<file path="src/rtl/ppe_sync.sv">
// Partial-processing element: loads a 1-D filter from weight packets, then
// slides it across each accepted spike row, emitting one psum packet per position.
module ppe_sync #(
  parameter int PKT_W           = 30,
  parameter int ADDR_W          = 4,
  parameter int MY_ADDR         = 5,
  parameter int OUT_ADDR        = 9,
  parameter int W_BITS          = 8,
  parameter int WEIGHTS_PER_PKT = 3,
  parameter int FILTER_W        = 5,
  parameter int IFMAP_W         = 25,
  parameter int PSUM_W          = 16
) (
  input  logic             clk,
  input  logic             rst_n,
  input  logic             in_valid,
  output logic             in_ready,
  input  logic [PKT_W-1:0] in_data,
  output logic             out_valid,
  input  logic             out_ready,
  output logic [PKT_W-1:0] out_data,
  output logic             out_last,
  output logic             weights_ready,
  output logic             err_pulse
);

  localparam int OUT_N  = IFMAP_W - FILTER_W + 1;
  localparam int IDX_W  = (OUT_N > 1) ? $clog2(OUT_N) : 1;
  localparam int PTR_W  = $clog2(FILTER_W + WEIGHTS_PER_PKT + 1);
  localparam int OP_BIT = PKT_W - ADDR_W - 1;
  localparam int WB_W   = W_BITS * WEIGHTS_PER_PKT;

  localparam logic [0:0] S_IDLE = 1'b0;
  localparam logic [0:0] S_EMIT = 1'b1;

  localparam logic [IDX_W-1:0]  LAST_IDX = IDX_W'(OUT_N - 1);
  localparam logic [ADDR_W-1:0] MY_A     = ADDR_W'(MY_ADDR);
  localparam logic [ADDR_W-1:0] OUT_A    = ADDR_W'(OUT_ADDR);
  localparam logic [PTR_W-1:0]  FULL_PTR = PTR_W'(FILTER_W);

  logic [0:0]               state;
  logic [IFMAP_W-1:0]       row_reg;
  logic [IDX_W-1:0]         idx_reg;
  logic [PTR_W-1:0]         ptr_reg;
  logic [FILTER_W-1:0][W_BITS-1:0]        taps;
  logic [WEIGHTS_PER_PKT-1:0][W_BITS-1:0] wbytes;

  logic in_fire, out_fire, addr_ok, opcode;
  logic w_acc, s_acc, drop, advance, finish;
  logic [PTR_W-1:0] ptr_sum;

  assign in_ready = (state == S_IDLE);
  assign in_fire  = in_valid && in_ready;
  assign out_fire = out_valid && out_ready;
  assign addr_ok  = (in_data[PKT_W-1 -: ADDR_W] == MY_A);
  assign opcode   = in_data[OP_BIT];
  assign w_acc    = in_fire && addr_ok && !opcode;
  // A spike row is only usable once every tap holds a weight.
  assign s_acc    = in_fire && addr_ok && opcode && weights_ready;
  assign drop     = in_fire && !(w_acc || s_acc);
  assign advance  = out_fire && (idx_reg != LAST_IDX);
  assign finish   = out_fire && (idx_reg == LAST_IDX);
  assign ptr_sum  = ptr_reg + PTR_W'(WEIGHTS_PER_PKT);

  // Weight bytes, most significant first.
  for (genvar gj = 0; gj < WEIGHTS_PER_PKT; gj++) begin : g_wbyte
    assign wbytes[gj] = in_data[WB_W-1-gj*W_BITS -: W_BITS];
  end

  // Each tap picks up the byte whose offset from the pointer lands on it.
  for (genvar gi = 0; gi < FILTER_W; gi++) begin : g_tap
    logic              we;
    logic [W_BITS-1:0] wval;
    logic [W_BITS-1:0] tap_reg;

    always_comb begin
      we   = 1'b0;
      wval = '0;
      for (int j = 0; j < WEIGHTS_PER_PKT; j++) begin
        if (w_acc && (int'(ptr_reg) + j == gi)) begin
          we   = 1'b1;
          wval = wbytes[j];
        end
      end
    end

    always_ff @(posedge clk or negedge rst_n) begin
      if (!rst_n) begin
        tap_reg <= '0;
      end else if (we) begin
        tap_reg <= wval;
      end
    end

    assign taps[gi] = tap_reg;
  end

  always_ff @(posedge clk or negedge rst_n) begin
    if (!rst_n) begin
      ptr_reg       <= '0;
      weights_ready <= 1'b0;
    end else if (w_acc) begin
      if (ptr_sum >= FULL_PTR) begin
        ptr_reg       <= '0;
        weights_ready <= 1'b1;
      end else begin
        ptr_reg       <= ptr_sum;
        weights_ready <= 1'b0;
      end
    end
  end

  // Psum for the next packet: index 0 of the incoming row on acceptance,
  // otherwise the following index of the latched row.
  logic [IFMAP_W-1:0] row_sel;
  logic [IFMAP_W-1:0] window;
  logic [IDX_W-1:0]   idx_sel;
  logic [PSUM_W-1:0]  psum_next;
  logic [PKT_W-1:0]   pkt_next;

  always_comb begin
    row_sel   = s_acc ? in_data[IFMAP_W-1:0] : row_reg;
    idx_sel   = s_acc ? '0 : idx_reg + 1'b1;
    window    = row_sel >> idx_sel;
    psum_next = '0;
    for (int k = 0; k < FILTER_W; k++) begin
      if (window[k]) begin
        psum_next = psum_next + PSUM_W'(taps[k]);
      end
    end
    pkt_next                       = '0;
    pkt_next[PKT_W-1 -: ADDR_W]    = OUT_A;
    pkt_next[PSUM_W +: IDX_W]      = idx_sel;
    pkt_next[PSUM_W-1:0]           = psum_next;
  end

  always_ff @(posedge clk or negedge rst_n) begin
    if (!rst_n) begin
      state     <= S_IDLE;
      row_reg   <= '0;
      idx_reg   <= '0;
      out_valid <= 1'b0;
      out_data  <= '0;
      out_last  <= 1'b0;
    end else if (s_acc) begin
      state     <= S_EMIT;
      row_reg   <= in_data[IFMAP_W-1:0];
      idx_reg   <= '0;
      out_valid <= 1'b1;
      out_data  <= pkt_next;
      out_last  <= (LAST_IDX == '0);
    end else if (advance) begin
      idx_reg   <= idx_sel;
      out_data  <= pkt_next;
      out_last  <= (idx_sel == LAST_IDX);
    end else if (finish) begin
      state     <= S_IDLE;
      out_valid <= 1'b0;
      out_last  <= 1'b0;
    end
  end

  always_ff @(posedge clk or negedge rst_n) begin
    if (!rst_n) begin
      err_pulse <= 1'b0;
    end else begin
      err_pulse <= drop;
    end
  end

endmodule

</file>
<file path="config.mk">
export PLATFORM = ihp-sg13g2
export DESIGN_NAME = ppe_sync
export DESIGN_NICKNAME = d
export VERILOG_FILES = /design/src/rtl/ppe_sync.sv
export SDC_FILE = /design/constraint.sdc
export NUM_CORES = 1
export LEC_CHECK = 0
export ABC_AREA = 1
export BUFFER_PORTS_ARGS = -buffer_cell sg13g2_buf_4
export CORE_ASPECT_RATIO = 0.6
export CORE_UTILIZATION = 61
export DETAILED_ROUTE_END_ITERATION = 16
export GPL_TIMING_DRIVEN = 0
export HOLD_SLACK_MARGIN = 0.05
export PLACE_DENSITY = 0.91
export SLEW_MARGIN = 20
export SYNTH_ARGS = -nofsm -noshare
export SYNTH_HDL_FRONTEND = slang
export SYNTH_SLANG_ARGS = --single-unit
</file>
<file path="constraint.sdc">
create_clock -name clk -period 5.67 [get_ports clk]
set_clock_uncertainty 0.2 [all_clocks]
set_input_delay 1.701 -clock clk [delete_from_list [all_inputs] [get_ports clk]]
set_output_delay 1.701 -clock clk [all_outputs]
set_load 0.005 [all_outputs]
</file>
==> flow_metrics.env, run 1 <==
export IMPL_violations="fanout limit, setup timing"
export IMPL_grt_pass1_vias=7492
export IMPL_synth_flop_cell="dfrbpq_1"
export IMPL_synth_area_leaders="dfrbpq_1 (35%), nand2_1 (13%), nand3_1 (9.1%)"
export IMPL_rsz0062_at_grt="yes"
export IMPL_cts_buffers=17
export IMPL_die_x_um=221
export IMPL_synth_top_cell_by_area="dfrbpq_1"
export IMPL_use_metal3=0.248
export IMPL_largest_reg_flops=40
export IMPL_min_period_over_period=1.05
export IMPL_hold_viol=0
export IMPL_path_max_fanout=7
export IMPL_antenna_left=0
export IMPL_regArea_mm2=0.00436
export IMPL_fill_cells=807
export IMPL_antenna_found_initial=0
export IMPL_clock_latency_ns=0.30
export IMPL_synthTopCellsByCount="nand2_1 (223), nand3_1 (127), inv_1 (103)"
export IMPL_cts_tree="built"
export IMPL_reg2regPathDepth=48
export IMPL_yosysSeqAreaShare=0.346
export IMPL_critPathRequiredTime_ns=5.64
export IMPL_synth_top_area_share=0.346
export IMPL_cp_end_kind="flop"
export IMPL_r2r_setup_slack_ns=0.91
export IMPL_regToRegEndpoint="out_data[3]"
export IMPL_wl_per_cell_um=30.2
export IMPL_fin_nets=1271
export IMPL_coreArea_mm2=0.0203
export IMPL_cts_sinks=89
export IMPL_diodes=0
export IMPL_cts_root_buf="buf_8"
export IMPL_grt_use_total=0.138
export IMPL_top_usage_layer="Metal2"
export IMPL_die_h_um=146
export IMPL_path_class="in -> reg"
export IMPL_clk_pin_slew_ns=0.03
export IMPL_multi_input_area_mm2=0.00707
export IMPL_initialDrtViolationCount=1120
export IMPL_finalCoreUtilization=0.780
export IMPL_viasPerCell=6.85
export IMPL_postSynthCellCount=1014
export IMPL_drive_gt1_frac=0.217
export IMPL_start_util=0.622
export IMPL_dp_hpwl_mm=25.7
export IMPL_grt_pass1_wl_mm=50.9
export IMPL_arrival_ns=5.90
export IMPL_overflow=0
export IMPL_crit_path_top_delay_cell="nand3_1"
export IMPL_fin_crit_ns=5.93
export IMPL_h_tree_depth=4
export IMPL_min_path_cells=1
export IMPL_max_cap_violations=0
export IMPL_drc=0
export IMPL_cp_num_buf_inv=17
export IMPL_r2r_start="out_valid"
export IMPL_holdPathEnd="out_data[26]"
export IMPL_numPortBuffers=50
export IMPL_slew_limit_headroom=0.809
export IMPL_slowest_delay_ns=0.18
export IMPL_cpLargestDelayFamily="simple AND/OR/NAND/NOR gates"
export IMPL_holdBufCountCts=0
export IMPL_dieArea_mm2=0.0323
export IMPL_drv_fanout=1
export IMPL_crit_path_start_kind="primary input"
export IMPL_netlist_area_mm2=0.0126
export IMPL_grtUsagemetal2=0.297
export IMPL_tightest_slew_ns=0.479
export IMPL_outcome="finished, violations left"
export IMPL_area_delta_synth_final_pct=25.4
export IMPL_num_rows=29
export IMPL_worstHoldStart="out_data[26]"
export IMPL_ctsLongestPathBuffers=2
export IMPL_worst_slack_ns=-0.259
export IMPL_n_tap_cell=0
export IMPL_crit_start="in_valid"
export IMPL_ys_ff_latch=89
export IMPL_num_io_pins=69
export IMPL_synth_most_common_cell="nand2_1"
export IMPL_via_count=8507
export IMPL_routed_wl_mm=37.5
export IMPL_place_congestion=0.576
export IMPL_cpMostUsedCell="buf_1"
export IMPL_syn_avg_cell_area_um2=12.4
export IMPL_tns_ns=-1.20
export IMPL_yosysWarnings=1
export IMPL_finalSetupViolations=6
export IMPL_ys_types=36
export IMPL_grt_max_degree=17
export IMPL_fmax_ghz=0.169
export IMPL_firstDrtPassIters=5
export IMPL_min_path_type="reg -> reg"
export IMPL_grtUsagemetal4=0.00794
export IMPL_report_final_slew_viol_count=0
per-stage QoR:
stage / instance area (µm²) / instances / setup WS, ns / hold slack (ns)
floorplan: 12700 / 1025 / 0.591 / 0.0670
global placement: 13400 / 1075 / -0.0502 / 0.0838
detailed placement: 13800 / 1129 / -0.901 / 0.0837
CTS: 14900 / 1181 / 0.00312 / 0.0963
global route: 15800 / 1242 / -0.454 / 0.112
finish: 15800 / 1242 / -0.259 / 0.0911
kinds of logic after synthesis:
logic type	count (synthesis)	share of synthesized area
xor+xnor	25	0.0288
simple gates	558	0.378
other cells	1	0.000576
mux	5	0.00720
compound gates	164	0.131
flops	89	0.346
buf+inv	172	0.109
layout make-up:
cell class / instances / share of cell area
Tie cell: 12 / 0.00551
Multi-Input combinational cell: 752 / 0.448
Buffer: 56 / 0.0448
Sequential cell: 89 / 0.276
Timing Repair Buffer: 194 / 0.132
Clock inverter: 7 / 0.00241
Clock buffer: 17 / 0.0474
Inverter: 115 / 0.0445
worst register-to-register path: cells and delay by family, from the launching register on:
family	cells	stage delay, ns
simple gates	23	1.94
xor+xnor	1	0.08
buf+inv	20	1.74
compound gates	4	0.44
flops	1	0.25
worst max path at each step:
stage / to / cells after the start
after floorplan: out_data[9] / 44
after global placement: out_data[9] / 42
after detailed placement: out_data[9] / 48
after CTS: out_data[9] / 48
after global routing: out_data[8] / 46
final: out_data[3] / 46
placed cells by master, fill, tap and decap left out, types with 4 or more instances in the layout:
cell type	count
a21oi_2	12
buf_2	12
nor2_1	58
nor2b_2	4
a22oi_1	36
nor2b_1	10
buf_4	61
and2_1	5
buf_8	23
inv_2	9
inv_1	107
buf_16	20
nand2_1	195
nor3_1	5
nand3_1	127
nand2b_1	15
nand2b_2	6
inv_8	4
dfrbpq_1	89
tielo	12
o21ai_1	63
xor2_1	13
buf_1	151
nand4_1	11
nor2_2	17
a21oi_1	36
xnor2_1	12
mux2_1	5
a221oi_1	15
nand2_2	96
timing repair:
action                     in CTS  in global routing
gates resized for setup        40                 74
setup buffers                  28                 62
setup endpoints to repair       9                  8
pin swaps                      17                 71
metal layers:
metal / part of all wire / wire length [µm] / vias up
Metal5: 0.017 / 642 / -
Metal4: 0.11 / 4220 / 75
Metal3: 0.46 / 17400 / 779
Metal2: 0.41 / 15200 / 3818
Metal1: - / - / 3835
Power of run 1 is left out: the tool's default activity adds up to more than one toggle a clock period on the data nets, which glitch-free logic cannot reach.
==> run 2, diff against run 1 <==
Settings changed: PLACE_DENSITY 0.91 to 0.83.
==> flow_metrics.env, run 2 (synthesis gave the netlist of run 1 again) <==
export IMPL_final_cell_mix="buf_1 (202), nand2_1 (196), nand3_1 (127)"
export IMPL_path_class="in -> reg"
export IMPL_via_count=8514
export IMPL_drive_gt1_frac=0.208
export IMPL_place_congestion=0.555
export IMPL_whs_ns=0.0907
export IMPL_diodes=0
export IMPL_crit_start="in_valid"
export IMPL_die_h_um=146
export IMPL_numPortBuffers=50
export IMPL_dp_hpwl_mm=26.0
export IMPL_crit_path_top_delay_cell="a221oi_1"
export IMPL_min_period_over_period=1.05
export IMPL_grt_pass1_wl_mm=53.9
export IMPL_slew_limit_headroom=0.808
export IMPL_ctsLongestPathBuffers=2
export IMPL_clock_latency_ns=0.30
export IMPL_routedLengthmetal2_mm=15.2
export IMPL_report_final_slew_viol_count=0
export IMPL_routed_wl_mm=37.8
export IMPL_worst_slack_ns=-0.311
export IMPL_max_cap_violations=0
export IMPL_r2r_start="out_valid"
export IMPL_crit_path_start_kind="primary input"
export IMPL_fmax_ghz=0.167
export IMPL_min_path_type="reg -> reg"
export IMPL_grt_pass1_vias=7850
export IMPL_tns_ns=-1.07
export IMPL_cpMostUsedCell="nand2_2"
export IMPL_clk_pin_slew_ns=0.03
export IMPL_regToRegEndpoint="out_data[9]"
export IMPL_die_x_um=221
export IMPL_cts_root_buf="buf_8"
export IMPL_grt_max_degree=17
export IMPL_h_tree_depth=4
export IMPL_tightest_slew_ns=0.482
export IMPL_wl_per_cell_um=29.1
export IMPL_path_max_fanout=8
export IMPL_dieArea_mm2=0.0323
export IMPL_cts_sinks=89
export IMPL_firstDrtPassIters=5
export IMPL_antenna_left=0
export IMPL_grt_use_total=0.147
export IMPL_wl_metal3_mm=17.9
export IMPL_holdBufCountCts=0
export IMPL_arrival_ns=5.96
export IMPL_critical_path_endpoint="out_data[9]"
export IMPL_initialDrtViolationCount=862
export IMPL_cp_end_kind="flop"
export IMPL_num_rows=29
export IMPL_coreArea_mm2=0.0203
export IMPL_hold_viol=0
export IMPL_viasPerCell=6.56
export IMPL_critPathRequiredTime_ns=5.65
export IMPL_violations="fanout limit, setup timing"
export IMPL_cts_buffers=17
export IMPL_num_io_pins=69
export IMPL_reg2regPathDepth=49
export IMPL_largest_reg_flops=40
export IMPL_worstHoldStart="out_data[26]"
export IMPL_cts_tree="built"
export IMPL_r2r_setup_slack_ns=0.83
export IMPL_fin_nets=1327
export IMPL_final_common_cell="buf_1"
export IMPL_fin_crit_ns=5.98
export IMPL_drv_fanout=1
export IMPL_dr_wl_metal4_mm=4.08
export IMPL_rsz0062_at_grt="yes"
export IMPL_overflow=0
export IMPL_slowest_delay_ns=0.18
export IMPL_outcome="finished, violations left"
export IMPL_area_delta_synth_final_pct=28.8
export IMPL_n_tap_cell=0
export IMPL_drc=0
export IMPL_finalSetupViolations=6
export IMPL_antenna_found_initial=0
export IMPL_start_util=0.622
-- run 2: timing repair --
| item | 4_1_cts | 5_1_grt |
|---|---|---|
| setup buffers | 88 | 72 |
| gates resized for setup | 41 | 77 |
| setup endpoints to repair | 8 | 11 |
| pin swaps | 18 | 71 |
-- run 2: area by class of cell --
class                   count  area (µm²)
fillers                   797        4030
flip-flops and latches     89        4360
tie cells                  12        87.1
plain buffers              56         708
repair buffers            250        2530
inverters                 115         711
multi-input cells         752        7040
clock buffers              17         749
clock inverters             7        38.1
-- run 2: layer usage --
layer	part of all wire	track usage	up-vias
Metal2	0.40	0.309	3774
Metal3	0.47	0.266	729
Metal1	-	-	3948
Metal5	0.017	0.00434	-
Metal4	0.11	0.0123	63
-- run 2: critical path: cells and delay by family --
| family | cells | cell delay, ns |
|---|---|---|
| simple gates | 26 | 2.12 |
| compound gates | 5 | 0.65 |
| xor+xnor | 1 | 0.18 |
| buf+inv | 16 | 1.31 |
-- run 2: worst min path at each step --
stage | slack, ns | to | cells past startpoint
after global placement | 0.08 | out_data[0] | 2
final | 0.09 | out_data[26] | 1
after floorplan | 0.07 | row_reg[0] | 2
after CTS | 0.1 | out_data[26] | 1
after detailed placement | 0.09 | out_data[0] | 2
after global routing | 0.11 | out_data[26] | 1
-- run 2: stage by stage --
step                      instance area (µm²)  instances   util  setup WS (ns)
final                                   16200       1298  0.801         -0.311
after CTS                               15400       1241  0.760       0.000411
after global placement                  13400       1075  0.662         -0.113
after detailed placement                13800       1129  0.681         -0.844
after floorplan                         12700       1025      -          0.591
after global routing                    16200       1298  0.801         -0.481
Power of run 2 is left out for the same reason.
==> run 3, diff against run 2 <==
Settings changed: ABC_AREA 1 to default, CORE_UTILIZATION 61 to 62, PLACE_DENSITY 0.83 to 0.91.
==> flow_metrics.env, run 3 <==
export IMPL_leakage_nw=422
export IMPL_grt_max_degree=17
export IMPL_netlist_area_mm2=0.0144
export IMPL_min_period_over_period=1.08
export IMPL_grtUsagemetal4=0.0343
export IMPL_n_tap_cell=0
export IMPL_synth_top_area_share=0.302
export IMPL_dieArea_mm2=0.0356
export IMPL_rsz0062_at_grt="yes"
export IMPL_synthTopCellsByCount="nand2_1 (106), nor2_1 (102), dfrbpq_1 (89)"
export IMPL_violations="fanout limit, setup timing"
export IMPL_design_area_mm2=0.0182
export IMPL_coreArea_mm2=0.0223
export IMPL_fin_crit_ns=6.15
export IMPL_die_h_um=153
export IMPL_synth_area_leaders="dfrbpq_1 (30%), mux2_1 (6.3%), nand2_1 (5.3%)"
export IMPL_final_common_cell="buf_1"
export IMPL_yosysWarnings=1
export IMPL_fin_nets=1384
export IMPL_cts_sinks=89
export IMPL_via_count=11038
export IMPL_clock_latency_ns=0.31
export IMPL_grt_pass1_vias=9750
export IMPL_antenna_left=0
export IMPL_firstDrtPassIters=8
export IMPL_max_cap_violations=0
export IMPL_reg2regPathDepth=32
export IMPL_holdPathEnd="out_data[26]"
export IMPL_pre_cts_ws_ns=-1.11
export IMPL_cts_buffers=17
export IMPL_crit_path_start_kind="flop"
export IMPL_cts_root_buf="buf_8"
export IMPL_ctsLongestPathBuffers=2
export IMPL_r2r_setup_slack_ns=-0.48
export IMPL_synth_top_cell_by_area="dfrbpq_1"
export IMPL_tightest_slew_ns=0.445
export IMPL_whs_ns=0.125
export IMPL_grt_use_total=0.179
export IMPL_cp_num_buf_inv=13
export IMPL_ir_drop_v=0.00547
export IMPL_dp_hpwl_mm=32.2
export IMPL_worst_slack_ns=-0.481
export IMPL_outcome="finished, violations left"
export IMPL_crit_path_top_delay_cell="mux4_1"
export IMPL_r2r_start="out_data[16]"
export IMPL_use_metal3=0.287
export IMPL_wl_per_cell_um=40.2
export IMPL_critPathRequiredTime_ns=5.64
export IMPL_syn_avg_cell_area_um2=13.6
export IMPL_area_delta_synth_final_pct=25.6
export IMPL_min_path_type="reg -> reg"
export IMPL_grt_pass1_wl_mm=72.7
export IMPL_placed_area_mm2=0.0159
export IMPL_place_congestion=0.591
export IMPL_clk_pin_slew_ns=0.03
export IMPL_synth_flop_cell="dfrbpq_1"
export IMPL_fmax_ghz=0.163
export IMPL_final_cell_mix="buf_1 (233), nand2_1 (104), nor2_1 (100)"
export IMPL_cts_tree="built"
export IMPL_slew_limit_headroom=0.822
export IMPL_h_tree_depth=4
export IMPL_drv_fanout=1
export IMPL_initialDrtViolationCount=1859
export IMPL_hold_viol=0
export IMPL_holdBufCountCts=0
export IMPL_routed_wl_mm=54.5
export IMPL_ys_ff_latch=89
export IMPL_finalSetupViolations=13
export IMPL_top_usage_layer="Metal2"
export IMPL_report_final_slew_viol_count=0
export IMPL_largest_reg_flops=40
export IMPL_numPortBuffers=56
export IMPL_drive_gt1_frac=0.141
export IMPL_cpMostUsedCell="buf_1"
export IMPL_antenna_found_initial=0
export IMPL_num_io_pins=69
export IMPL_start_util=0.647
export IMPL_slowest_delay_ns=0.32
export IMPL_min_path_cells=1
export IMPL_arrival_ns=6.12
export IMPL_overflow=0
export IMPL_viasPerCell=8.15
export IMPL_yosysSeqAreaShare=0.302
export IMPL_num_rows=30
export IMPL_die_x_um=232
export IMPL_worstHoldStart="out_data[26]"
export IMPL_diodes=0
export IMPL_grtUsagemetal2=0.388
export IMPL_postSynthCellCount=1066
export IMPL_ys_types=38
export IMPL_path_class="reg -> reg"
export IMPL_cp_end_kind="flop"
export IMPL_synth_most_common_cell="nand2_1"
export IMPL_drc=0
export IMPL_path_max_fanout=8
export IMPL_cpLargestDelayFamily="buffers and inverters"
export IMPL_regToRegEndpoint="out_data[8]"
export IMPL_p_per_area_mw_per_mm2=266
## run 3: worst max path at each step
| stage | from | to | slack (ns) | cells past startpoint |
|---|---|---|---|---|
| after floorplan | in_data[29] | out_data[9] | 0.18 | 26 |
| after global placement | in_valid | out_data[9] | -0.55 | 27 |
| after detailed placement | in_data[29] | out_data[9] | -1.11 | 30 |
| after CTS | in_data[29] | out_data[9] | -0.04 | 33 |
| after global routing | in_valid | out_data[9] | -0.56 | 32 |
| final | out_data[16] | out_data[8] | -0.48 | 32 |
## run 3: final cells by class
type                            count  area (µm²)
Fill cell                         769        4160
Clock buffer                       17         749
Buffer                            107         996
Multi-Input combinational cell    815        9050
Clock inverter                      7        38.1
Inverter                           51         279
Tie cell                           12        87.1
Timing Repair Buffer              257        2590
Sequential cell                    89        4360
## run 3: per-layer routing
metal   up-vias  routed length [µm]
Metal5        -                2720
Metal4      306                9820
Metal3     1436               22500
Metal2     4867               19400
Metal1     4429                   -
## run 3: kinds of logic (layout without fill, tap and decap cells)
family	count (synthesis)	after routing	share of synthesized area
xor+xnor	35	35	0.0352
mux	67	67	0.108
buf+inv	161	439	0.0867
compound gates	262	262	0.189
simple gates	451	451	0.280
other cells	1	12	0.000502
flops	89	89	0.302
## run 3: metrics by stage
step	setup TNS [ns]	utilization	power [mW]	cells
after global placement	-2.19	0.687	3.20	1133
after floorplan	0	-	2.69	1077
final	-2.64	0.813	4.83	1355
after CTS	-0.0442	0.783	4.28	1313
after global routing	-4.35	0.813	4.97	1355
after detailed placement	-5.73	0.711	3.37	1206
## run 3: worst reg2reg max path: cells and delay by family (launching register included)
kind,cells,stage delay (ns)
AOI/OAI and AO/OA,10,1.68
DFF,1,0.23
muxes,2,0.55
buffers and inverters,13,2.42
xor gates and xnor gates,1,0.20
and+or+nand+nor,6,0.76
## run 3: report_power, final
| group | internal, mW | total (mW) | switching [mW] |
|---|---|---|---|
| clock | 0.426 | 0.662 | 0.235 |
| sequential | 1.02 | 1.12 | 0.0996 |
| combinational | 1.28 | 3.05 | 1.77 |
## run 3: repair_timing
| item | CTS | global route |
|---|---|---|
| endpoints found under the setup margin | 6 | 49 |
| resized for setup | 40 | 60 |
| pin swaps | 30 | 45 |
| setup buffers | 84 | 56 |
(Power assumes the default switching activity.)
